File: config.mk
export PLATFORM = ihp-sg13g2
export DESIGN_NAME = flag_anim_renderer_flat
export DESIGN_NICKNAME = d
export VERILOG_FILES = /design/src/rtl/color_pkg.sv /design/src/rtl/flag_anim_renderer_if.sv /design/src/rtl/flag_anim_renderer.sv /design/src/flat_wrapper.sv
export SDC_FILE = /design/constraint.sdc
export NUM_CORES = 1
export LEC_CHECK = 0
export ABC_AREA = 1
export BUFFER_PORTS_ARGS = -buffer_cell sg13g2_buf_2
export CORE_MARGIN = 24
export CORE_UTILIZATION = 30
export CTS_BUF_LIST = sg13g2_buf_16
export CTS_CLUSTER_SIZE = 5
export DETAILED_ROUTE_END_ITERATION = 8
export SLEW_MARGIN = 25
export SYNTH_ARGS = -nofsm -noshare
export SYNTH_HDL_FRONTEND = slang
export SYNTH_SLANG_ARGS = --single-unit
File: constraint.sdc
create_clock -name clk -period 1.9 [get_ports clk]
set_input_delay 0.19 -clock clk [delete_from_list [all_inputs] [get_ports clk]]
set_output_delay 0.19 -clock clk [all_outputs]
set_load 0.005 [all_outputs]
File: src/rtl/color_pkg.sv
// Colour set shared by the flag renderers.
// rgb_t is a packed 12-bit RGB triple (4 bits per channel).
// Named colours: BLACK, FLAG_GOLD (finial), IC_SILVER (pole), FLAG_GREEN (cloth).
package color_pkg;
  typedef struct packed {
    logic [3:0] r;
    logic [3:0] g;
    logic [3:0] b;
  } rgb_t;

  localparam rgb_t BLACK      = '{r: 4'h0, g: 4'h0, b: 4'h0};
  localparam rgb_t FLAG_GOLD  = '{r: 4'hF, g: 4'hC, b: 4'h2};
  localparam rgb_t IC_SILVER  = '{r: 4'hC, g: 4'hC, b: 4'hD};
  localparam rgb_t FLAG_GREEN = '{r: 4'h1, g: 4'h9, b: 4'h3};
endpackage

File: src/rtl/flag_anim_renderer_if.sv
// Bus between the overlay pipeline and flag_anim_renderer.
// Signals:
//   frame_start, raise_req, lower_req : single-cycle pulses into the renderer
//   x, y                              : current pixel coordinates (10 bits)
//   color, enable                     : registered pixel result (1-cycle latency)
//   moving, done                      : animation status
//   dbg_state, dbg_cloth_y            : FSM state and cloth position for observation
// Handshake: there is no valid/ready pair. Every input is sampled on each
// rising clk edge; a pulse is "asserted" for exactly the cycles it is high, and
// the renderer never back-pressures. Outputs are valid every cycle after reset.
interface flag_anim_renderer_if;
  import color_pkg::*;

  logic       frame_start;
  logic       raise_req;
  logic       lower_req;
  logic [9:0] x;
  logic [9:0] y;
  rgb_t       color;
  logic       enable;
  logic       moving;
  logic       done;
  logic [1:0] dbg_state;
  logic [9:0] dbg_cloth_y;

  modport master (
    output frame_start, raise_req, lower_req, x, y,
    input  color, enable, moving, done, dbg_state, dbg_cloth_y
  );

  modport slave (
    input  frame_start, raise_req, lower_req, x, y,
    output color, enable, moving, done, dbg_state, dbg_cloth_y
  );
endinterface

File: src/rtl/flag_anim_renderer.sv
// Animated flag renderer: finial, pole and a cloth that can be raised/lowered
// along the pole and waves column-by-column, frame by frame.
// Ports:
//   clk    : pixel clock
//   rst_n  : asynchronous active-low reset
//   bus    : flag_anim_renderer_if.slave (pixel counters, frame/request pulses,
//            registered colour/enable, moving/done status, debug state)
module flag_anim_renderer
  import color_pkg::*;
#(
  parameter int FLAG_X          = 620,
  parameter int FLAG_TOP_Y      = 40,
  parameter int FLAG_HEIGHT     = 120,
  parameter int FLAG_POLE_WIDTH = 3,
  parameter int FLAG_WIDTH      = 20,
  parameter int FLAG_CLOTH_H    = 14,
  parameter int RAISE_STEP      = 2,
  parameter int WAVE_AMP        = 1,
  parameter int WAVE_COL_SHIFT  = 2,
  parameter int WAVE_DIV        = 8,
  parameter int START_RAISED    = 0
) (
  input logic                  clk,
  input logic                  rst_n,
  flag_anim_renderer_if.slave  bus
);

  typedef enum logic [1:0] {S_LOWERED, S_RAISING, S_RAISED, S_LOWERING} state_t;
  typedef enum logic [1:0] {P_NONE, P_UP, P_DOWN} pend_t;

  localparam int DIV_W = (WAVE_DIV > 1) ? $clog2(WAVE_DIV) : 1;
  localparam logic [DIV_W-1:0] DIV_LAST = DIV_W'(WAVE_DIV - 1);

  // All geometry is done in 11 bits so bounds never wrap.
  localparam logic [10:0] Y_TOP11   = 11'(FLAG_TOP_Y);
  localparam logic [10:0] Y_BOT11   = 11'(FLAG_TOP_Y + FLAG_HEIGHT - FLAG_CLOTH_H);
  localparam logic [9:0]  Y_TOP10   = 10'(FLAG_TOP_Y);
  localparam logic [9:0]  Y_BOT10   = 10'(FLAG_TOP_Y + FLAG_HEIGHT - FLAG_CLOTH_H);
  localparam logic [10:0] STEP11    = 11'(RAISE_STEP);
  localparam logic [10:0] AMP11     = 11'(WAVE_AMP);
  localparam logic [10:0] CLOTH_H11 = 11'(FLAG_CLOTH_H);
  localparam logic [10:0] FIN_X0    = 11'(FLAG_X - 1);
  localparam logic [10:0] FIN_X1    = 11'(FLAG_X + FLAG_POLE_WIDTH + 1);
  localparam logic [10:0] FIN_Y0    = 11'(FLAG_TOP_Y - 2);
  localparam logic [10:0] FIN_Y1    = 11'(FLAG_TOP_Y + 1);
  localparam logic [10:0] POLE_X0   = 11'(FLAG_X);
  localparam logic [10:0] POLE_X1   = 11'(FLAG_X + FLAG_POLE_WIDTH);
  localparam logic [10:0] POLE_Y1   = 11'(FLAG_TOP_Y + FLAG_HEIGHT);
  localparam logic [10:0] CLOTH_X1  = 11'(FLAG_X + FLAG_WIDTH);

  state_t           r_state, w_state_nxt, w_turn;
  pend_t            r_pending, w_pending_nxt, w_req;
  logic [9:0]       r_cloth_y, w_cloth_nxt;
  logic [DIV_W-1:0] r_div_cnt;
  logic [1:0]       r_phase;
  logic             r_done, w_done_nxt;
  rgb_t             r_color, w_color;
  logic             r_enable, w_enable;

  logic [10:0] w_cy11, w_up11, w_dn11;
  logic [10:0] w_x11, w_y11, w_d, w_cloth_top;
  logic [1:0]  w_idx;
  logic        w_finial, w_pole, w_cloth;

  // Request capture: a lone request wins; simultaneous raise+lower is ignored.
  // On frame_start the held request is consumed and a same-cycle request is kept
  // for the following frame.
  always_comb begin
    w_req = P_NONE;
    if (bus.raise_req && !bus.lower_req) w_req = P_UP;
    else if (bus.lower_req && !bus.raise_req) w_req = P_DOWN;
    w_pending_nxt = r_pending;
    if (bus.frame_start || (w_req != P_NONE)) w_pending_nxt = w_req;
  end

  // Next-state: direction change first, then one step in the new direction.
  always_comb begin
    w_state_nxt = r_state;
    w_cloth_nxt = r_cloth_y;
    w_done_nxt  = 1'b0;
    w_turn      = r_state;
    w_cy11      = {1'b0, r_cloth_y};
    w_up11      = w_cy11 - STEP11;
    w_dn11      = w_cy11 + STEP11;
    if (bus.frame_start) begin
      unique case (r_state)
        S_LOWERED, S_LOWERING: if (r_pending == P_UP)   w_turn = S_RAISING;
        S_RAISED,  S_RAISING:  if (r_pending == P_DOWN) w_turn = S_LOWERING;
        default: w_turn = r_state;
      endcase
      w_state_nxt = w_turn;
      if (w_turn == S_RAISING) begin
        // Saturate: the subtraction is only used when it stays at/above the top.
        w_cloth_nxt = (w_cy11 >= (Y_TOP11 + STEP11)) ? w_up11[9:0] : Y_TOP10;
        if (w_cloth_nxt == Y_TOP10) begin
          w_state_nxt = S_RAISED;
          w_done_nxt  = 1'b1;
        end
      end else if (w_turn == S_LOWERING) begin
        w_cloth_nxt = (w_dn11 >= Y_BOT11) ? Y_BOT10 : w_dn11[9:0];
        if (w_cloth_nxt == Y_BOT10) begin
          w_state_nxt = S_LOWERED;
          w_done_nxt  = 1'b1;
        end
      end
    end
  end

  // Pixel classification from the current x,y and registered animation state.
  always_comb begin
    w_x11 = {1'b0, bus.x};
    w_y11 = {1'b0, bus.y};
    // Wave segment index; only meaningful when x >= FLAG_X (cloth gated below).
    w_idx = 2'((w_x11 - POLE_X0) >> WAVE_COL_SHIFT) + r_phase;
    unique case (w_idx)
      2'd0:    w_d = 11'd0;
      2'd2:    w_d = AMP11 << 1;
      default: w_d = AMP11;
    endcase
    w_cloth_top = {1'b0, r_cloth_y} + w_d;
    w_finial = (w_x11 >= FIN_X0) && (w_x11 < FIN_X1) &&
               (w_y11 >= FIN_Y0) && (w_y11 < FIN_Y1);
    w_pole   = (w_x11 >= POLE_X0) && (w_x11 < POLE_X1) &&
               (w_y11 >= Y_TOP11) && (w_y11 < POLE_Y1);
    w_cloth  = (w_x11 >= POLE_X0) && (w_x11 < CLOTH_X1) &&
               (w_y11 >= w_cloth_top) && (w_y11 < (w_cloth_top + CLOTH_H11));
    w_color  = BLACK;
    w_enable = 1'b1;
    if (w_finial)     w_color = FLAG_GOLD;
    else if (w_pole)  w_color = IC_SILVER;
    else if (w_cloth) w_color = FLAG_GREEN;
    else              w_enable = 1'b0;
  end

  always_ff @(posedge clk or negedge rst_n) begin
    if (!rst_n) begin
      r_state   <= (START_RAISED != 0) ? S_RAISED : S_LOWERED;
      r_cloth_y <= (START_RAISED != 0) ? Y_TOP10 : Y_BOT10;
      r_pending <= P_NONE;
      r_div_cnt <= '0;
      r_phase   <= 2'd0;
      r_done    <= 1'b0;
      r_color   <= BLACK;
      r_enable  <= 1'b0;
    end else begin
      r_state   <= w_state_nxt;
      r_cloth_y <= w_cloth_nxt;
      r_pending <= w_pending_nxt;
      r_done    <= w_done_nxt;
      r_color   <= w_color;
      r_enable  <= w_enable;
      if (bus.frame_start) begin
        if (r_div_cnt == DIV_LAST) begin
          r_div_cnt <= '0;
          r_phase   <= r_phase + 2'd1;
        end else begin
          r_div_cnt <= r_div_cnt + 1'b1;
        end
      end
    end
  end

  assign bus.color       = r_color;
  assign bus.enable      = r_enable;
  assign bus.done        = r_done;
  assign bus.moving      = (r_state == S_RAISING) || (r_state == S_LOWERING);
  assign bus.dbg_state   = r_state;
  assign bus.dbg_cloth_y = r_cloth_y;

endmodule

File: src/flat_wrapper.sv
// flat-port wrapper written by rule: the top's interface ports become plain ports
module flag_anim_renderer_flat import color_pkg::*;
#(
  parameter int FLAG_X          = 620,
  parameter int FLAG_TOP_Y      = 40,
  parameter int FLAG_HEIGHT     = 120,
  parameter int FLAG_POLE_WIDTH = 3,
  parameter int FLAG_WIDTH      = 20,
  parameter int FLAG_CLOTH_H    = 14,
  parameter int RAISE_STEP      = 2,
  parameter int WAVE_AMP        = 1,
  parameter int WAVE_COL_SHIFT  = 2,
  parameter int WAVE_DIV        = 8,
  parameter int START_RAISED    = 0
)
  (clk, rst_n, bus_frame_start, bus_raise_req, bus_lower_req, bus_x, bus_y, bus_color, bus_enable, bus_moving, bus_done, bus_dbg_state, bus_dbg_cloth_y);
  flag_anim_renderer_if bus_i ();
  input logic clk;
  input logic rst_n;
  input wire logic [$bits(bus_i.frame_start)-1:0] bus_frame_start;
  input wire logic [$bits(bus_i.raise_req)-1:0] bus_raise_req;
  input wire logic [$bits(bus_i.lower_req)-1:0] bus_lower_req;
  input wire logic [$bits(bus_i.x)-1:0] bus_x;
  input wire logic [$bits(bus_i.y)-1:0] bus_y;
  output wire logic [$bits(bus_i.color)-1:0] bus_color;
  output wire logic [$bits(bus_i.enable)-1:0] bus_enable;
  output wire logic [$bits(bus_i.moving)-1:0] bus_moving;
  output wire logic [$bits(bus_i.done)-1:0] bus_done;
  output wire logic [$bits(bus_i.dbg_state)-1:0] bus_dbg_state;
  output wire logic [$bits(bus_i.dbg_cloth_y)-1:0] bus_dbg_cloth_y;
  assign bus_i.frame_start = bus_frame_start;
  assign bus_i.raise_req = bus_raise_req;
  assign bus_i.lower_req = bus_lower_req;
  assign bus_i.x = bus_x;
  assign bus_i.y = bus_y;
  assign bus_color = bus_i.color;
  assign bus_enable = bus_i.enable;
  assign bus_moving = bus_i.moving;
  assign bus_done = bus_i.done;
  assign bus_dbg_state = bus_i.dbg_state;
  assign bus_dbg_cloth_y = bus_i.dbg_cloth_y;
  flag_anim_renderer #(.FLAG_X(FLAG_X), .FLAG_TOP_Y(FLAG_TOP_Y), .FLAG_HEIGHT(FLAG_HEIGHT), .FLAG_POLE_WIDTH(FLAG_POLE_WIDTH), .FLAG_WIDTH(FLAG_WIDTH), .FLAG_CLOTH_H(FLAG_CLOTH_H), .RAISE_STEP(RAISE_STEP), .WAVE_AMP(WAVE_AMP), .WAVE_COL_SHIFT(WAVE_COL_SHIFT), .WAVE_DIV(WAVE_DIV), .START_RAISED(START_RAISED)) u_core (.clk(clk), .rst_n(rst_n), .bus(bus_i));
endmodule
## Word-level counts from Yosys, hierarchy flattened

Index checks and enable logic that the tools add are counted.
W data, S select, Z words.

| storage, ports and cells | value |
|---|---|
| bits in registers | 33 |
| input port bits | 25 |
| word-level logic and storage cells | 92 |

| operators by class | value |
|---|---|
| add/sub/neg operators | 8 |
| $lt $le $gt $ge | 13 |
| equal/unequal tests | 11 |
| muxes and demuxes | 27 |
| reduce and logical (&&, ||, !) cells | 23 |

Operators by type and width:

| operator | count |
|---|---|
| $mux W10 | 4 |
| $ge A10 B6 Y1 const B | 3 |
| $lt A10 B10 Y1 const B | 3 |
| $mux W12 | 2 |
| $ge A10 B10 Y1 const B | 2 |
| $mux W2 | 9 |
| $add A10 B2 Y11 | 1 |
| $add A10 B2 Y11 const B | 1 |
| $add A11 B4 Y11 const B | 1 |
| $ge A10 B11 Y1 | 1 |
| $ge A11 B8 Y1 const B | 1 |
| $logic_and A1 B1 Y1 | 11 |
| $lt A10 B11 Y1 | 1 |
| $eq A10 B6 Y1 const B | 1 |
| $eq A10 B8 Y1 const B | 1 |
| $eq A2 B2 Y1 const B | 5 |
| $lt A10 B6 Y1 const B | 1 |
| $lt A10 B8 Y1 const B | 1 |
| $sub A10 B2 Y10 const B | 1 |
| $mux W9 | 1 |
| $mux W1 | 8 |
| $pmux W2 S2 | 2 |
| $eq A2 B1 Y1 const B | 3 |
| $logic_not A2 Y1 | 2 |
| other kinds (11) | 16 |

## Longest topological paths before layout

Gate-level depths: netlist of the first run.

| logic depth | value |
|---|---|
| depth after elaboration | 11 |
| depth in mapped cells | 23 |

## Worst setup path before layout of the first run

Ideal clock, no wire load.

| timing path | value |
|---|---|
| kind | register to register |
| start point | register u_core.r_cloth_y[2] (netlist: u_core.bus.dbg_cloth_y[2]) |
| end point | register u_core.r_color, in the netlist u_core.bus.color[8] |
| setup time | 0.119 ns |
| data arrival time | 1.456 ns |
| data required time | 1.781 ns |
| path slack | 0.325 ns |
| stages on the path, launching flop included | 24 |
| period minus slack after synthesis | 1.575 ns |
| cells stage by stage | dfrbpq_1 inv_4 nor2_2 inv_2 nor2_2 inv_2 nor2_2 inv_2 nor2_2 nand2_2 nor2_2 inv_2 nor2_2 inv_2 nor2_2 xnor2_1 inv_2 nand2_2 o21ai_1 a22oi_1 nand2_1 nand2_2 nand2_2 nand2_1 |

| between the ends | value |
|---|---|
| cells in the longest elaborated chain, start to end | 7 |
| elaborated cells on any way between the ends | 9 |

Ends and longest elaborated chain:

| item | line | RTL |
|---|---|---|
| start, declared | flag_anim_renderer.sv:53 | `logic [9:0] r_cloth_y, w_cloth_nxt;` |
| start signal, assigned | flag_anim_renderer.sv:138 | `r_cloth_y <= (START_RAISED != 0) ? Y_TOP10 : Y_BOT10;` |
| start signal, assigned | flag_anim_renderer.sv:147 | `r_cloth_y <= w_cloth_nxt;` |
| $add A10 B2 Y11 * | flag_anim_renderer.sv:120 | `w_cloth_top = {1'b0, r_cloth_y} + w_d;` |
| $add A11 B4 Y11 / $ge A10 B11 Y1 (equally long branches) | flag_anim_renderer.sv:126 | `(w_y11 >= w_cloth_top) && (w_y11 < (w_cloth_top + CLOTH_H11));` |
| $lt A10 B11 Y1 / $logic_and A1 B1 Y1 (equally long branches) | flag_anim_renderer.sv:126, flag_anim_renderer.sv:125 |  |
| $logic_and A1 B1 Y1 * | flag_anim_renderer.sv:126 |  |
| $mux W9 * | flag_anim_renderer.sv:131 | `else if (w_cloth) w_color = FLAG_GREEN;` |
| $mux W12 * | flag_anim_renderer.sv:130 | `else if (w_pole) w_color = IC_SILVER;` |
| $mux W12 * | flag_anim_renderer.sv:129 | `if (w_finial) w_color = FLAG_GOLD;` |
| end signal, assigned | flag_anim_renderer.sv:150 | `r_color <= w_color;` |
| end, declared | flag_anim_renderer.sv:57 | `rgb_t r_color, w_color;` |

Mark *: on every way between the ends. The rest lies on a longest branch, timed or not.
A chain may end at the register's enable or synchronous reset.

## Final worst setup path of the first run

| timing path | value |
|---|---|
| start point | register u_core.r_phase[0] |
| end point | register u_core.r_color, in the netlist u_core.bus.color[8] |

| between the ends | value |
|---|---|
| cells in the longest elaborated chain, start to end | 10 |
| elaborated cells on any way between the ends | 13 |

Ends and longest elaborated chain:

| item | line | RTL |
|---|---|---|
| start, declared | flag_anim_renderer.sv:55 | `logic [1:0] r_phase;` |
| start signal, assigned | flag_anim_renderer.sv:155 | `r_phase <= r_phase + 2'd1;` |
| $add A2 B2 Y2 * | flag_anim_renderer.sv:114 | `w_idx = 2'((w_x11 - POLE_X0) >> WAVE_COL_SHIFT) + r_phase;` |
| $eq A2 B2 Y1 / $logic_not A2 Y1 (equally long branches) | flag_anim_renderer.sv:115 | `unique case (w_idx)` |
| $pmux W2 S2 * | flag_anim_renderer.sv:115 |  |
| $add A10 B2 Y11 * | flag_anim_renderer.sv:120 |  |
| $add A11 B4 Y11 / $ge A10 B11 Y1 (equally long branches) | flag_anim_renderer.sv:126 |  |
| $lt A10 B11 Y1 / $logic_and A1 B1 Y1 (equally long branches) | flag_anim_renderer.sv:126, flag_anim_renderer.sv:125 |  |
| $logic_and A1 B1 Y1 * | flag_anim_renderer.sv:126 |  |
| $mux W9 * | flag_anim_renderer.sv:131 |  |
| $mux W12 * | flag_anim_renderer.sv:130 |  |
| $mux W12 * | flag_anim_renderer.sv:129 |  |

Marks and branches as above.

==> results.yml, run 1 <==
run_status:
  status: "finished clean"
synth:
  syn_inst: 330
  syn_nets: 355
  yosys-top-cells-area: "dfrbpq_1, nand2_1, inv_1"
  syn_area_um2: 3872
  yosysUniqueCellTypes: 27
  yosysWarnings: 1
  synth_top_cell_by_area: "dfrbpq_1"
  synth.ff_latch_count: 27
  avgSynthCellArea_um2: 11.73
  yosysSeqAreaShare_pct: 34.16
  yosysTopAreaCellShare_pct: 34.16
global_routing:
  grt_pass1_wl_um: 12920
  grt_max_degree: 9
  grt_overflow_total: 0
  antenna_found_initial: 0
  grt_usage_pct: 4.277
  grt_pass1_vias: 2165
drt:
  ant_nets: 0
  vias: 2169
  route.final.wire_length_um: 8260
  drc_errors: 0
  first_pass_iters: 4
  wl_per_cell_um: 21.07
  vias_per_cell: 5.533
  drt_iter0_drc: 110
critical_path:
  worstPathArrival_ns: 1.77
  cp.required_ns: 1.92
  cp_common_cell: "nand2_1"
  path_cells: "xor2_1, nand2_2, nand2_2, nand2_1, xnor2_1, nand3_1, inv_2, nand3_1, nand2_1, a21oi_1, nand2_1, nand2_1, nand2_1, nand2_2, nand2_2, nand2_1"
  worstSetupPathType: "reg2reg"
  critical-path-top-delay-family: "simple AND/OR/NAND/NOR gates"
  cp-end-kind: "flip-flop"
  cp-start-kind: "flip-flop"
  crit_path_max_incr_delay_ns: 0.21
  cp_max_fo: 5
  slowest_stage: "dfrbpq_2"
  cp.buffers_inverters: 1
sta:
  fin_crit_ns: 1.752
  fin_hold_ws_ns: 0.2447
  worst_slack_ns: 0.1479
  final.period_utilization_pct: 92.22
  max_freq_ghz: 0.5707
  drv_fanout: 0
  slew_headroom_pct: 88.14
  slew_violations: 0
  tightest_slew_ns: 0.2974
  hold_violations: 0
  skew_ns: 0.001988
  setup_viol: 0
  rsz0062_at_grt: "true"
clock_network:
  cts_num_sinks: 27
  ctsRootBufferMaster: "buf_16"
  cts_buffer_depth: 2
  clkLatencyLatePin_ns: 0.14
  htree_levels: 2
  cts_tree: "done"
  clkTransAtPathRegs_ns: 0.02
  cts_buffers: 5
power_and_ir_drop:
  leakage_nw: 501.2
  power_w: 0.002793
  power.density_nw_per_um2: 607.5
  vdd_drop_max_v: 0.008110
placed_design:
  io_buffers: 50
  place_congestion: 0.5024
  dp_hpwl_um: 6975
  placed_cells: 378
  pre_cts_ws_ns: 0.1183
finish:
  layout_common_cells: "nand2_1, buf_2, inv_1"
  register_area_um2: 1325
  diodes: 0
  syn2layout_area_growth_pct: 18.74
  fillers: 856
  drive_gt1_share_pct: 21.43
  multi_input_comb_area_um2: 2137
  layout_commonest_cell: "nand2_1"
  final_cells: 392
  post-route-util_pct: 37.03
  fin_nets: 418
floorplanning:
  fp.dieArea_um2: 26120
  die_w_um: 161.6
  die_y_um: 161.6
  tap_cells: 0
  start_util_pct: 31.18
  core_um2: 12420
  pin_count: 52
  fp-row-count: 29
worst_hold_path:
  min_path_type: "in2reg"
job:
  drv_cap: 0
[power by group]
| group | internal (W) | switching [W] |
|---|---|---|
| Combinational | 0.000450 | 0.000725 |
| Sequential | 0.000979 | 0.0000920 |
| Clock | 0.000385 | 0.000162 |
[through the flow]
step / setup TNS (ns) / instance area (um^2)
floorplan: 0 / 3872
global placement: 0 / 4304
detailed placement: 0 / 4304
CTS: 0 / 4536
global route: -0.04917 / 4598
finish: 0 / 4598
[timing repair]
item                                    4_1_cts  5_1_grt
setup buffers                                 0        8
endpoints found under the setup margin        0        4
resized for setup                             0        1
hold buffers                                  0        0
[cells by family (layout without fill, tap and decap cells)]
group           count (synthesis)  count (layout)  synth area share [%]
flops                          27              27                 34.16
buf+inv                        66             128                 10.45
xor+xnor                       18              18                 6.748
simple gates                  167             167                 35.94
other cells                     1               1                0.1875
compound gates                 51              51                 12.51
[worst paths after layout]
path,start,end,slack [ns],cells past startpoint
worst min-delay path,bus_frame_start,u_core.r_div_cnt[0],0.24,2
worst max-delay path,u_core.r_phase[0],u_core.bus.color[8],0.15,16
max in group asynchronous,rst_n,u_core.bus.color[7],1.09,3
worst min register to register,u_core.r_div_cnt[0],u_core.r_div_cnt[0],0.27,1
worst max register to register,u_core.r_phase[0],u_core.bus.color[8],0.15,16
min in group asynchronous,rst_n,u_core.r_pending[0],0.31,1
[synth_stat cells]
cell	n
nand3b_1	2
inv_4	1
a21oi_2	1
nor2b_1	2
or2_1	2
a21o_1	2
nor4_1	6
o21ai_1	19
inv_2	9
buf_1	8
nor3_1	15
and2_1	1
inv_1	47
nand2b_1	2
buf_4	1
a21oi_1	24
xnor2_1	15
nand2_1	65
nand4_1	2
nor2_2	7
a22oi_1	5
xor2_1	3
tielo	1
nand2_2	9
dfrbpq_1	27
nand3_1	23
nor2_1	31
[metal layers]
metal   vias up  wire length [um]  part of all wire (%)  global-route usage (%)
Metal1     1196                 -                     -                       -
Metal2      937              4498                    54                   10.49
Metal5        -                 0                     0                       0
Metal4        0               144                   1.7                       0
Metal3       36              3618                    44                   6.996
[worst reg2reg max path: cells and delay by family (launching register included)]
family	cells	stage delay [ns]
AO/OA/AOI/OAI	1	0.08
flip-flops	1	0.21
AND/OR/NAND/NOR	12	1.00
buffers and inverters	1	0.06
XOR/XNOR	2	0.30
[flip-flops by register name (all words and copies together) (netlist names)]
register / cells
u_core.r_pending: 2
u_core.bus.dbg_state: 2
u_core.r_phase: 2
u_core.r_div_cnt: 3
u_core.bus.done: 1
u_core.bus.dbg_cloth_y: 10
u_core.bus.color: 7
[cell type report]
| cell class | count | share of cell area (%) |
|---|---|---|
| multi-input combinational | 236 | 46.49 |
| sequential | 27 | 28.81 |
| clock buffer | 5 | 4.933 |
| inverter | 57 | 7.222 |
| tie | 1 | 0.1579 |
| clock inverter | 1 | 0.1184 |
| timing repair buffer | 65 | 12.27 |
Power figures use the tool's default switching activity.
==> run 2, diff against run 1 <==
--- a/config.mk
+++ b/config.mk
@@ -7,11 +7,11 @@
 export LEC_CHECK = 0
 export ABC_AREA = 1
 export BUFFER_PORTS_ARGS = -buffer_cell sg13g2_buf_2
-export CORE_MARGIN = 24
 export CORE_UTILIZATION = 30
 export CTS_BUF_LIST = sg13g2_buf_16
 export CTS_CLUSTER_SIZE = 5
 export DETAILED_ROUTE_END_ITERATION = 8
+export REMOVE_ABC_BUFFERS = 1
 export SLEW_MARGIN = 25
 export SYNTH_ARGS = -nofsm -noshare
 export SYNTH_HDL_FRONTEND = slang
==> results.yml, run 2 (synthesis results as in run 1) <==
run_status:
  status: "finished clean"
clock_network:
  clkTransAtPathRegs_ns: 0.02
  cts_hold_buf: 0
  ctsRootBufferMaster: "buf_16"
  cts_buffer_depth: 2
  cts_buffers: 5
  clkLatencyLatePin_ns: 0.14
  cts_num_sinks: 27
  htree_levels: 2
  cts_tree: "done"
critical_path:
  cp.required_ns: 1.92
  cp_max_fo: 5
  cp-end-kind: "flip-flop"
  worstSetupPathType: "reg2reg"
  cp-start-kind: "flip-flop"
  worstPathArrival_ns: 1.70
  reg2reg_depth: 20
sta:
  final.period_utilization_pct: 88.72
  skew_ns: 0.0008355
  setup_viol: 0
  hold_violations: 0
  drv_fanout: 0
  tns_ns: 0
  slew_headroom_pct: 87.63
  rsz0062_at_grt: "false"
  fin_crit_ns: 1.686
  slew_violations: 0
  max_freq_ghz: 0.5932
  tightest_slew_ns: 0.3103
power_and_ir_drop:
  p_seq_share_pct: 38.5
  p_int_w: 0.001798
  switchingPower_w: 0.0009782
  leakage_nw: 508.7
  power.density_nw_per_um2: 606.5
  p_sw_share_pct: 35.23
  power_frac_clock_pct: 19.8
  pwr-share-comb_pct: 41.7
  vdd_drop_max_v: 0.02296
placed_design:
  place_congestion: 0.4807
  io_buffers: 50
  placed_area_um2: 4311
  dp_hpwl_um: 6622
finish:
  fin_nets: 414
  layout_common_cells: "nand2_1, buf_2, inv_1"
  largest_reg_flops: 10
  fillers: 836
  syn2layout_area_growth_pct: 18.23
  drive_gt1_share_pct: 21.65
  layout_commonest_cell: "nand2_1"
  diodes: 0
  final_cell_area_um2: 4578
drt:
  drt_iter0_drc: 116
  wl_per_cell_um: 20.46
  route.final.wire_length_um: 7938
  vias: 2117
  ant_nets: 0
  first_pass_iters: 4
  vias_per_cell: 5.456
  drc_errors: 0
worst_hold_path:
  hold_depth: 2
  min_path_type: "in2reg"
global_routing:
  grt_pass1_wl_um: 12250
  grt_usage_pct: 4.841
  grt_overflow_total: 0
  antenna_found_initial: 0
  grt_pass1_vias: 2104
  grt_max_degree: 9
floorplanning:
  die_y_um: 148.6
  die_w_um: 148.6
  fp-row-count: 29
  pin_count: 52
  tap_cells: 0
  core_um2: 12420
  start_util_pct: 31.18
  fp.dieArea_um2: 22080
job:
  drv_cap: 0
## run 2: worst paths after layout
kind                                     start             endpoint  slack [ns]
hold / removal                 bus_frame_start  u_core.r_div_cnt[0]        0.24
setup / recovery             u_core.r_phase[0]  u_core.bus.color[8]        0.21
min in group asynchronous                rst_n  u_core.r_pending[0]        0.28
setup reg to reg             u_core.r_phase[0]  u_core.bus.color[8]        0.21
hold reg to reg            u_core.r_div_cnt[0]  u_core.r_div_cnt[0]        0.27
max in group asynchronous                rst_n  u_core.bus.color[7]        1.15
## run 2: cell type report
type	count	area [um^2]	area share, %
Clock inverter	1	5.443	0.1189
Inverter	57	332.0	7.253
Timing Repair Buffer	61	533.4	11.65
Clock buffer	5	226.8	4.954
Tie cell	1	7.258	0.1585
Sequential cell	27	1325	28.93
Multi-Input combinational cell	236	2148	46.93
## run 2: power groups by stage
stage | sequential (W) | clock [W] | combinational, W
2_1_floorplan | 0.00107 | 0 | 0.000809
5_1_grt | 0.00109 | 0.000578 | 0.00132
3_5_place_dp | 0.00108 | 0 | 0.00114
3_3_place_gp | 0.00108 | 0 | 0.00113
6_report | 0.00107 | 0.000549 | 0.00116
4_1_cts | 0.00107 | 0.000557 | 0.00115
## run 2: timing repair
item	in CTS	in global routing
endpoints found under the setup margin	0	4
endpoints found under the hold margin	0	0
resized for setup	0	2
setup buffers	0	3
## run 2: critical path: stages, from the launching register on
cell and delay, ns:
dfrbpq_2 0.20, xor2_1 0.15, nand2_2 0.08, nand2_2 0.07
nand2_1 0.09, nand2_1 0.06, nand2_2 0.08, nand3_1 0.07
nand3_1 0.18, nand2_1 0.09, nor2_1 0.05, nor2_1 0.06
nand2_1 0.05, nand2_1 0.04, nand2_1 0.05, nand2_1 0.04
nand2_1 0.05, nand2_1 0.04, nand2_2 0.05, nand2_2 0.04
nand2_1 0.04
## run 2: per-layer routing
metal | global-route usage (%) | up-vias | wire (um)
Metal5 | 0 | - | 0
Metal1 | - | 1189 | -
Metal3 | 7.655 | 35 | 3400
Metal4 | 0.06254 | 0 | 183
Metal2 | 12.15 | 893 | 4354
## run 2: metrics by stage
stage / worst slack [ns] / total power [W] / instances / utilization (%) / hold WS (ns)
4_1_cts: 0.1689 / 0.002780 / 385 / 36.59 / 0.2305
5_1_grt: 0.01776 / 0.002985 / 388 / 36.86 / 0.2426
3_5_place_dp: 0.1491 / 0.002214 / 379 / 34.72 / 0.2630
2_1_floorplan: 0.3246 / 0.001884 / 321 / - / 0.2485
3_3_place_gp: 0.1772 / 0.002206 / 379 / 34.72 / 0.2589
6_report: 0.2143 / 0.002776 / 388 / 36.86 / 0.2359
==> run 3, diff against run 2 <==
--- a/config.mk
+++ b/config.mk
@@ -8,7 +8,7 @@
 export ABC_AREA = 1
 export BUFFER_PORTS_ARGS = -buffer_cell sg13g2_buf_2
 export CORE_UTILIZATION = 30
-export CTS_BUF_LIST = sg13g2_buf_16
+export CTS_BUF_LIST = sg13g2_buf_8 sg13g2_buf_16
 export CTS_CLUSTER_SIZE = 5
 export DETAILED_ROUTE_END_ITERATION = 8
 export REMOVE_ABC_BUFFERS = 1
==> results.yml, run 3 (synthesis results as in run 1) <==
run_status:
  status: "finished clean"
placed_design:
  pre_cts_ws_ns: 0.1491
  dp_hpwl_um: 6622
  io_buffers: 50
  placed_area_um2: 4311
  place_congestion: 0.4807
critical_path:
  cp-start-kind: "flip-flop"
  worstPathArrival_ns: 1.75
  cp-end-kind: "flip-flop"
  cp_max_fo: 4
  cp.required_ns: 1.93
  worstSetupPathType: "reg2reg"
clock_network:
  cts_tree: "done"
  ctsRootBufferMaster: "buf_8"
  htree_levels: 2
  clkTransAtPathRegs_ns: 0.03
  cts_num_sinks: 27
  clkLatencyLatePin_ns: 0.14
  cts_buffers: 5
  cts_buffer_depth: 2
  cts_hold_buf: 0
global_routing:
  grt_pass1_wl_um: 12250
  grt_overflow_total: 0
  grt_max_degree: 9
  grt_usage_pct: 4.809
  grt_pass1_vias: 2098
  antenna_found_initial: 0
power_and_ir_drop:
  switchingPower_w: 0.0009551
  power.density_nw_per_um2: 572.2
  leakage_nw: 508.7
  vdd_drop_max_v: 0.02275
  p_seq_share_pct: 41.5
  pwr-share-comb_pct: 45.5
  power_frac_clock_pct: 13.0
  p_int_w: 0.001624
  p_sw_share_pct: 37.02
drt:
  ant_nets: 0
  drt_iter0_drc: 97
  vias: 2150
  wl_per_cell_um: 20.12
  route.final.wire_length_um: 7887
  vias_per_cell: 5.485
  drc_errors: 0
  first_pass_iters: 4
sta:
  slew_headroom_pct: 87.23
  skew_ns: 0.002049
  rsz0062_at_grt: "false"
  tightest_slew_ns: 0.3203
  drv_fanout: 0
  hold_violations: 0
  slew_violations: 0
  final.period_utilization_pct: 90.55
  setup_viol: 0
  fin_crit_ns: 1.720
  worst_slack_ns: 0.1796
  tns_ns: 0
  max_freq_ghz: 0.5813
finish:
  largest_reg_flops: 10
  fillers: 847
  syn2layout_area_growth_pct: 16.45
  diodes: 0
  drive_gt1_share_pct: 21.94
  layout_common_cells: "nand2_1, buf_2, inv_1"
  layout_commonest_cell: "nand2_1"
  fin_nets: 418
  final_cell_area_um2: 4509
floorplanning:
  pin_count: 52
  die_w_um: 148.6
  tap_cells: 0
  die_y_um: 148.6
  start_util_pct: 31.18
  core_um2: 12420
  fp.dieArea_um2: 22080
  fp-row-count: 29
job:
  drv_cap: 0
worst_hold_path:
  min_path_type: "in2reg"
-- run 3: final cells by class --
type / count / area, um^2 / share of cell area, %
clock buffers: 5 / 117.9 / 2.616
repair buffers: 65 / 569.7 / 12.64
tie cells: 1 / 7.258 / 0.1610
multi-input cells: 236 / 2152 / 47.73
inverters: 57 / 332.0 / 7.364
flip-flops and latches: 27 / 1325 / 29.38
clock inverters: 1 / 5.443 / 0.1207
-- run 3: timing repair --
item,CTS,global route
endpoints found under the setup margin,0,4
setup buffers,0,7
gates resized for setup,0,3
-- run 3: path summary, 6_finish.rpt --
path	cells past startpoint	end	start	slack, ns
worst max-delay path	23	u_core.bus.color[4]	u_core.bus.dbg_cloth_y[2]	0.18
worst min-delay path	2	u_core.r_div_cnt[0]	bus_frame_start	0.23
worst max register to register	23	u_core.bus.color[4]	u_core.bus.dbg_cloth_y[2]	0.18
worst min register to register	1	u_core.r_div_cnt[0]	u_core.r_div_cnt[0]	0.27
max in group asynchronous	3	u_core.bus.color[7]	rst_n	1.16
min in group asynchronous	1	u_core.r_pending[0]	rst_n	0.27
-- run 3: layer usage --
metal | up-vias | wire (um) | GRT usage [%]
Metal1 | 1197 | - | -
Metal2 | 916 | 4194 | 11.97
Metal3 | 37 | 3442 | 7.736
Metal4 | 0 | 250 | 0
Metal5 | - | 0 | 0
-- run 3: critical path: stages, from the launching register on --
cell	delay (ns)
dfrbpq_1	0.20
inv_4	0.04
nor2_2	0.08
inv_2	0.05
nor2_2	0.08
inv_2	0.06
nor2_2	0.05
inv_2	0.04
nor2_2	0.08
nand2_2	0.08
nor2_2	0.09
inv_2	0.04
nor2_2	0.07
inv_2	0.04
nor2_2	0.05
xnor2_1	0.10
inv_2	0.05
nand2_2	0.03
o21ai_1	0.06
a22oi_1	0.09
nand2_1	0.08
nand2_2	0.04
nand2_2	0.06
inv_1	0.04
-- run 3: power groups by stage --
stage	logic [W]	registers [W]	clock network, W
3_3_place_gp	0.00113	0.00108	0
4_1_cts	0.00115	0.00107	0.000341
5_1_grt	0.00134	0.00109	0.000363
6_report	0.00117	0.00107	0.000335
3_5_place_dp	0.00114	0.00108	0
2_1_floorplan	0.000809	0.00107	0
-- run 3: through the flow --
stage          util (%)  std cells  power, W  hold slack, ns
2_1_floorplan         -        321  0.001884          0.2485
5_1_grt           36.31        392  0.002787          0.2303
3_5_place_dp      34.72        379  0.002214          0.2630
4_1_cts           35.71        385  0.002557          0.2212
6_report          36.31        392  0.002580          0.2254
3_3_place_gp      34.72        379  0.002206          0.2589
